[config.mk]
export PLATFORM = ihp-sg13g2
export DESIGN_NAME = smg_time_counter
export DESIGN_NICKNAME = d
export VERILOG_FILES = /design/src/rtl/smg_time_counter.sv
export SDC_FILE = /design/constraint.sdc
export NUM_CORES = 1
export LEC_CHECK = 0
export BUFFER_PORTS_ARGS = -buffer_cell sg13g2_buf_2
export CORE_MARGIN = 18
export CORE_UTILIZATION = 63
export DETAILED_ROUTE_END_ITERATION = 7
export PLACE_DENSITY = 0.92
export SYNTH_ARGS = -nofsm -noshare
export SYNTH_HDL_FRONTEND = slang
export SYNTH_SLANG_ARGS = --single-unit
[constraint.sdc]
create_clock -name CLK -period 2.6 [get_ports CLK]
set_input_delay 0.13 -clock CLK [delete_from_list [all_inputs] [get_ports CLK]]
set_output_delay 0.13 -clock CLK [all_outputs]
set_load 0.05 [all_outputs]
[src/rtl/smg_time_counter.sv]
// smg_time_counter: one-second prescaler and BCD HH:MM:SS counter with a button-driven set mode.
module smg_time_counter #(
    parameter int CLK_DIV = 50_000_000
) (
    input  logic        CLK,
    input  logic        RST,
    input  logic        Set_Sel,
    input  logic        Set_Inc,
    output logic [23:0] Digit_Data,
    output logic [5:0]  Blink_Mask,
    output logic        Sec_Tick,
    output logic        Set_Active
);
    localparam int PW = $clog2(CLK_DIV);
    localparam logic [PW-1:0] LAST = PW'(CLK_DIV - 1);
    typedef enum logic [1:0] {RUN, SET_HOUR, SET_MIN, SET_SEC} state_t;
    state_t state, state_n;
    logic [PW-1:0] presc, presc_n;
    logic [7:0] hour, min, sec, hour_n, min_n, sec_n;
    logic sel_prev, inc_prev, sel_edge, inc_edge, tick;
    function automatic logic [7:0] inc_bcd(input logic [7:0] v, input logic [7:0] top);
        return (v == top) ? 8'h00 : (v[3:0] == 4'd9) ? {v[7:4] + 4'd1, 4'd0} : {v[7:4], v[3:0] + 4'd1};
    endfunction
    assign sel_edge = Set_Sel & ~sel_prev;
    assign inc_edge = Set_Inc & ~inc_prev;
    assign Digit_Data = {hour, min, sec};
    // A select edge in RUN wins over a pending tick and restarts the second.
    always_comb begin
        tick = state == RUN && !sel_edge && presc == LAST;
        presc_n = (state == RUN && !sel_edge && presc != LAST) ? presc + PW'(1) : '0;
        state_n = !sel_edge ? state : state == RUN ? SET_HOUR : state == SET_HOUR ? SET_MIN :
                  state == SET_MIN ? SET_SEC : RUN;
        sec_n = (tick || (inc_edge && state == SET_SEC)) ? inc_bcd(sec, 8'h59) : sec;
        min_n = ((tick && sec == 8'h59) || (inc_edge && state == SET_MIN)) ? inc_bcd(min, 8'h59) : min;
        hour_n = ((tick && sec == 8'h59 && min == 8'h59) || (inc_edge && state == SET_HOUR)) ?
                 inc_bcd(hour, 8'h23) : hour;
    end
    always_ff @(posedge CLK) begin
        if (RST) begin
            state <= RUN;
            presc <= '0;
            hour <= '0;
            min <= '0;
            sec <= '0;
            sel_prev <= 1'b1;
            inc_prev <= 1'b1;
            Sec_Tick <= 1'b0;
            Blink_Mask <= '0;
            Set_Active <= 1'b0;
        end else begin
            state <= state_n;
            presc <= presc_n;
            hour <= hour_n;
            min <= min_n;
            sec <= sec_n;
            sel_prev <= Set_Sel;
            inc_prev <= Set_Inc;
            Sec_Tick <= tick;
            Blink_Mask <= state_n == SET_HOUR ? 6'b110000 : state_n == SET_MIN ? 6'b001100 :
                          state_n == SET_SEC ? 6'b000011 : 6'b000000;
            Set_Active <= state_n != RUN;
        end
    end
endmodule

==> results of run 1 <==
layout make-up:
type | instances | area (µm²)
tie | 59 | 428
timing repair buffer | 48 | 430
inverter | 13 | 70.8
multi-input combinational | 245 | 2460
fill | 327 | 1790
clock inverter | 5 | 27.2
clock buffer | 17 | 392
sequential | 59 | 2890
state kept, by name, summed over array words and instances (netlist names):
register	count
sel_prev	1
Set_Active	1
Blink_Mask	3
Sec_Tick	1
inc_prev	1
sec	8
hour	8
min	8
state	2
presc	26
cells by family after synthesis:
logic type / count (synthesis)
compound gates: 27
simple gates: 178
flops: 59
buf+inv: 27
mux: 10
xor+xnor: 30
other cells: 1
power breakdown:
group | switching (mW) | internal, mW | total (mW)
registers | 0.00470 | 1.24 | 1.24
clock network | 0.254 | 0.468 | 0.722
logic | 0.0372 | 0.0148 | 0.0520
routing by layer:
layer,routed length (µm),share of wire (%),GRT usage [%],up-vias
Metal4,297,3.3,0.138,0
Metal2,5170,58,21.4,1041
Metal5,0,0,0,-
Metal3,3450,39,10.3,52
Metal1,-,-,-,1321
layout by cell type (no fill, tap or decap), drive strengths merged, types with 9 or more instances in the layout:
cell	n
buf	63
dfrbpq	59
tiehi	59
nor2	52
nor2b	20
nand2	18
inv	18
xnor2	17
nand3	15
nor3	14
o21ai	13
xor2	13
nand2b	11
a21oi	11
nand4	10
mux2	10
and2	9
path summary, 6_finish.rpt:
check             startpoint            end  slack, ns  cells after the start
setup reg to reg    presc[0]        hour[7]       0.76                      7
setup / recovery    presc[0]        hour[7]       0.76                      7
hold reg to reg     state[1]  Blink_Mask[4]       0.30                      1
hold / removal           RST         min[7]       0.09                      3
worst max-delay path, delay by kind of cell, from the launching register on:
kind	cells	cell delay (ns)
AND/OR/NAND/NOR	4	0.88
AO/OA/AOI/OAI	1	0.25
flip-flops	1	0.22
buffers and inverters	1	0.21
multiplexers	1	0.16
==> metrics.txt, run 1 <==
RSZ-0062 raised after global routing false; GRT Residual Overflow 0; Mean Syn Cell Area 16.7 µm²; failing checks max-fanout violations; I/O pin count 36; Max stage delay on crit path 0.25 ns; worst-path fanout max 8; fin crit share 70.9%; Fin. Hold Viols 0; Synth area leader dfrbpq_1; layout net count 447; GRT Overall Usage 7.59%; setup TNS 0 ns; Period minus WS final 1.84 ns; Pre-antenna DRT Iters 4; endpoints failing setup 0; mux contribution to synthesized area 3.26%; Post-route DRC 0; final setup margin 0.757 ns; Yosys reg bits 59; antenna-violating nets left 0; pre-CTS WS 0.803 ns; clock sink count 59; crit start category flip-flop; drt total wl 8920 µm; Netlist cell types 29; largest family of logic cells by synthesized area simple AND/OR/NAND/NOR gates; share of cells above drive strength 1 11.7%; number of diodes 0; final core utilization 78.9%; Slew headroom 83.9%; Hold Slack 0.0901 ns; CP Cell Sequence and4_1, nand4_1, or3_1, o21ai_1, buf_1, and4_1, mux2_1; critical path class reg -> reg; dpl cell area 6250 µm²; drt wl/cell 20.0 µm; CTS max path bufs 2; clock transition at the registers of the reported paths 0.03 ns; Hold WC Path Type in -> reg; CP max stage cell and4_1; die width 130 µm; Synth area leaders dfrbpq_1, nor2_1, xnor2_1; largest net degree at the start of global routing 17; Finished Cell Area 6700 µm²; Setup Skew 0.00335 ns; power per cell area 301 nW/µm²; dpl cells 422; Core ar. 8490 µm²; crit end category flip-flop; Hold Buf Count CTS 2; fmax 0.543 GHz; Tap Cells 0; DR vias/cell 5.41; WP data required 2.81 ns; post-synthesis sequential area ratio 52.0%; VDD IR max 3420 µV; area share of the largest cell type after synthesis 52.0%; via count 2,414; latest clock arrival within the worst-skew pair 0.33 ns; Iter 0 DRT Violations 113; initial cell density of the core 65.5%; Yosys warnings 1; Total Power 2.02 mW; mapped cell area 5560 µm²; outcome complete, but fails checks; post-CTS setup buffers 0; Simple-Gate Fraction of Synth Area 28.6%; die area 16,900 µm²; clock tree from TritonCTS built; vias in the first global route 2,439; synth cell count leaders dfrbpq_1, nor2_1, nor2b_1; Compound-Gate Fraction of Synth Area 4.57%; first-pass GRT wire length 14,500 µm; WP data arrival 2.05 ns; Slew Viols, Final 0; max-fanout violation count 1; Final Wtd Congestion 0.476; Worst-Margin Slew 0.405 ns; # port buffers 35; Synth Instances 332; CTS root buffer buf_4; most common cell in the netlist dfrbpq_1; MaxCap Viol Count 0; post-synthesis xor/xnor area fraction 7.83%; P&R area growth vs syn 20.5%; row count 24; Post-synth top flop dfrbpq_1; CTS Buf Count 17; Non-Filler Instances 446; Die Y 130 µm; H-tree Lvls 4; PostCTS Resize Cnt 0; Post-DP HPWL 6830 µm; Leak 154 nW; CP dominant cell by count and4_1; initial antenna violation count 0
No activity file was read; power rests on OpenSTA's default activity.
==> inputs of run 2 (changes only) <==
--- a/config.mk
+++ b/config.mk
@@ -7,9 +7,9 @@
 export LEC_CHECK = 0
 export BUFFER_PORTS_ARGS = -buffer_cell sg13g2_buf_2
 export CORE_MARGIN = 18
-export CORE_UTILIZATION = 63
+export CORE_UTILIZATION = 58
 export DETAILED_ROUTE_END_ITERATION = 7
-export PLACE_DENSITY = 0.92
+export PLACE_DENSITY = 0.86
 export SYNTH_ARGS = -nofsm -noshare
 export SYNTH_HDL_FRONTEND = slang
 export SYNTH_SLANG_ARGS = --single-unit
==> constraint.sdc (replaced) <==
create_clock -name CLK -period 1.7 [get_ports CLK]
set_input_delay 0.085 -clock CLK [delete_from_list [all_inputs] [get_ports CLK]]
set_output_delay 0.085 -clock CLK [all_outputs]
set_load 0.05 [all_outputs]
==> metrics.txt, run 2 (synthesis gave the netlist of run 1 again) <==
WP data arrival 1.79 ns; Reg power frac 61.4%; vias in the first global route 2,487; Setup Skew 0.00489 ns; share of cells above drive strength 1 11.6%; Switching Share 14.8%; Post-route DRC 0; worst r2r dst min[1]; Post-DP HPWL 6670 µm; latest clock arrival within the worst-skew pair 0.33 ns; max reg flops 26; Iter 0 DRT Violations 206; Finished Cell Area 6800 µm²; MaxCap Viol Count 0; drt wl/cell 19.1 µm; Slew headroom 84.8%; fillers 409; GRT Overall Usage 7.27%; CP max stage cell nor4_1; initial cell density of the core 60.4%; number of diodes 0; WHS Path Cells 3; CTS max path bufs 2; max-fanout violation count 1; Fin. Hold Viols 0; Pre-antenna DRT Iters 4; H-tree Lvls 4; first-pass GRT wire length 14,500 µm; CTS root buffer buf_4; Core ar. 9210 µm²; crit start category flip-flop; Biggest register presc; via count 2,451; DR vias/cell 5.35; dpl cell area 6320 µm²; RSZ-0062 raised after global routing false; largest net degree at the start of global routing 17; commonest cells after routing, fill and taps aside dfrbpq_1, tiehi, nor2_1; initial antenna violation count 0; row count 25; hold path start Set_Sel; R2R Path Start sec[2]; power per cell area 454 nW/µm²; Period minus WS final 1.59 ns; CP Cell Sequence nand2b_1, nor4_1, nand2_1, o21ai_1, buf_1, nand2_1, mux2_1; outcome complete, but fails checks; Reg2Reg Depth 7; Hold WC Path Type in -> reg; I/O pin count 36; failing checks max-fanout violations; clock tree from TritonCTS built; Final Wtd Congestion 0.470; CP dominant cell by count nand2_1; PostCTS Resize Cnt 0; Slew Viols, Final 0; fin crit share 93.3%; Max stage delay on crit path 0.30 ns; fmax 0.631 GHz; Hold Path End sel_prev; worst path bufs/invs 1; Leak 187 nW; Clock Power Share 35.9%; die width 134 µm; combinational power share 2.7%; clock transition at the registers of the reported paths 0.03 ns; P_sw 457 µW; # port buffers 35; antenna-violating nets left 0; Tap Cells 0; CTS Buf Count 17; P&R area growth vs syn 22.3%; VDD IR max 7770 µV; area of the multi-input gates 2460 µm²; crit end category flip-flop; WP data required 1.91 ns; die area 17,900 µm²; P_int 2.63 mW; Register Area 2890 µm²; R2R Setup Slk 0.11 ns; Worst-Margin Slew 0.382 ns; critical path class reg -> reg; GRT Residual Overflow 0; clock sink count 59; endpoints failing setup 0; setup TNS 0 ns; Hold Slack 0.301 ns; drt total wl 8750 µm; Die Y 134 µm; worst-path fanout max 7; layout net count 459; kind of cell adding the most delay to the critical path simple AND/OR/NAND/NOR gates
## run 2: cell count changes in the layout (fill, tap and decap cells not counted), sizes merged
cell,before,now
buf,63,74
dlygate4sd3,2,3
## run 2: power groups by stage
stage          Clock [mW]  Combinational, mW  Sequential [mW]
2_1_floorplan           0             0.0494             1.92
5_1_grt              1.19             0.0931             1.90
3_5_place_dp            0             0.0754             1.92
3_3_place_gp            0             0.0731             1.92
6_report             1.11             0.0820             1.90
4_1_cts              1.13             0.0798             1.90
## run 2: timing repair
action	CTS	global route
hold buffers	3	0
setup buffers	0	1
endpoints found under the hold margin	4	0
endpoints found under the setup margin	0	2
## run 2: tightest hold or removal path, cell delays in order
cell,delay [ns]
dlygate4sd3_1,0.35
buf_2,0.08
or2_1,0.06
## run 2: cell type report
class | count | share of cell area (%)
timing repair buffer | 60 | 7.77
clock inverter | 5 | 0.400
tie | 59 | 6.30
clock buffer | 17 | 5.76
multi-input combinational | 245 | 36.2
sequential | 59 | 42.5
inverter | 13 | 1.04
## run 2: worst max path at each step
stage / startpoint / end / depth (start not counted)
5_1_grt: sec[2] / hour[2] / 8
4_1_cts: sec[2] / min[1] / 7
3_3_place_gp: sec[2] / hour[2] / 8
6_report: sec[2] / min[1] / 7
3_5_place_dp: sec[2] / min[1] / 7
2_1_floorplan: sec[0] / hour[3] / 7
## run 2: layer usage
layer	global-route usage, %	vias to the layer above	wire length [µm]
Metal1	-	1347	-
Metal2	18.9	1055	4860
Metal3	11.1	47	3720
Metal4	0	2	169
Metal5	0	-	7
## run 2: through the flow
step	power, mW	setup slack [ns]	cells	utilization, %
after floorplan	1.97	0.235	390	-
after global placement	1.99	0.209	432	68.7
after detailed placement	1.99	0.141	432	68.7
after CTS	3.11	0.125	457	73.7
after global routing	3.18	0.0111	458	73.8
final	3.09	0.114	458	73.8
==> inputs of run 3 (changes only) <==
--- a/config.mk
+++ b/config.mk
@@ -10,6 +10,7 @@
 export CORE_UTILIZATION = 58
 export DETAILED_ROUTE_END_ITERATION = 7
 export PLACE_DENSITY = 0.86
+export REMOVE_ABC_BUFFERS = 1
 export SYNTH_ARGS = -nofsm -noshare
 export SYNTH_HDL_FRONTEND = slang
 export SYNTH_SLANG_ARGS = --single-unit
==> metrics.txt, run 3 (synthesis gave the netlist of run 1 again) <==
Total Power 3.08 mW; pre-CTS WS 0.135 ns; I/O pin count 36; Slew headroom 83.7%; Fin. Hold Viols 0; Hold WC Path Type in -> reg; CTS Buf Count 17; Leak 187 nW; clock tree from TritonCTS built; GRT Metal2 Usage 21.3%; power per cell area 455 nW/µm²; Core ar. 9210 µm²; Final Wtd Congestion 0.443; max reg flops 26; final core utilization 73.6%; Biggest register presc; MaxCap Viol Count 0; fin crit share 92.4%; row count 25; Worst-Margin Slew 0.408 ns; antenna-violating nets left 0; drt wl/cell 20.5 µm; crit start category flip-flop; R2R Setup Slk 0.13 ns; worst-path fanout max 7; Die Y 134 µm; Slew Viols, Final 0; initial antenna violation count 0; crit end category flip-flop; Reg2Reg Depth 7; H-tree Lvls 4; die area 17,900 µm²; clock transition at the registers of the reported paths 0.03 ns; Iter 0 DRT Violations 184; critical path class reg -> reg; clock sink count 59; worst r2r dst hour[3]; Post-route DRC 0; vias in the first global route 2,547; latest clock arrival within the worst-skew pair 0.33 ns; Post-DP HPWL 6910 µm; via count 2,529; GRT Residual Overflow 0; WP data arrival 1.76 ns; failing checks max-fanout violations; CTS max path bufs 2; RSZ-0062 raised after global routing false; Global Route Metal3 Usage 11.0%; CTS root buffer buf_4; Metal4 Use GR 0.185%; share of cells above drive strength 1 11.9%; largest net degree at the start of global routing 17; WP data required 1.89 ns; DR vias/cell 5.56; VDD IR max 4210 µV; Tap Cells 0; GRT Overall Usage 7.81%; # port buffers 35; die width 134 µm; R2R Path Start presc[0]; Setup Skew 0.00414 ns; endpoints failing setup 0; critical path capture point hour[3]; outcome complete, but fails checks; Pre-antenna DRT Iters 4; layout net count 456; number of diodes 0; post-CTS setup buffers 0; commonest cells after routing, fill and taps aside dfrbpq_1, tiehi, nor2_1; fmax 0.637 GHz; P&R area growth vs syn 21.9%; most used routing layer Metal2; initial cell density of the core 60.4%; first-pass GRT wire length 15,600 µm; Period minus WS final 1.57 ns; max-fanout violation count 1; drt total wl 9330 µm; final setup margin 0.130 ns; Worst setup startpoint presc[0]; hold path start Set_Sel
## run 3: cell count changes in the layout (fill, tap and decap cells not counted)
| cell | previous run | this run |
|---|---|---|
| buf_1 | 21 | 18 |
| or3_1 | 2 | 1 |
| or3_2 | 0 | 1 |
## run 3: layer usage
| metal | wire (µm) | vias up | part of all wire [%] |
|---|---|---|---|
| Metal1 | - | 1345 | - |
| Metal2 | 5330 | 1128 | 57 |
| Metal3 | 3770 | 54 | 40 |
| Metal4 | 236 | 2 | 2.5 |
| Metal5 | 3 | - | 0.032 |
## run 3: worst max-delay path, cell delays in order, from the launching register on
cell and delay, ns:
dfrbpq_1 0.23, and4_1 0.18, nand4_1 0.15, or3_2 0.25
o21ai_1 0.17, buf_2 0.16, mux2_1 0.19, a21oi_1 0.11
## run 3: how the worst min path moves through the flow
stage | to | slack (ns) | depth (start not counted)
after floorplan | Set_Active | 0.14 | 1
after global placement | sel_prev | 0.28 | 2
after detailed placement | sel_prev | 0.28 | 2
after CTS | sel_prev | 0.31 | 3
after global routing | sel_prev | 0.31 | 3
final | sel_prev | 0.32 | 3
## run 3: area by class of cell
cell class	instances	area, µm²
clock buffers	17	392
fillers	413	2430
inverters	13	70.8
tie cells	59	428
clock inverters	5	27.2
multi-input cells	245	2460
flip-flops and latches	59	2890
repair buffers	57	506
## run 3: what timing repair did
action / in CTS / in global routing
endpoints found under the setup margin: 0 / 1
gates resized for setup: 0 / 2
endpoints found under the hold margin: 3 / 0
hold buffers: 3 / 0
## run 3: stage by stage
step                hold slack, ns  std cells  TNS [ns]  instance area (µm²)
floorplan                    0.138        376  -0.00152                 5850
global placement             0.275        430         0                 6310
detailed placement           0.282        430         0                 6310
CTS                          0.310        455         0                 6770
global route                 0.305        455         0                 6780
finish                       0.316        455         0                 6780
## run 3: report_power, final
part           internal [mW]  switching (mW)
clock                  0.715           0.391
sequential              1.89         0.00712
combinational         0.0239          0.0554
total                   2.63           0.453
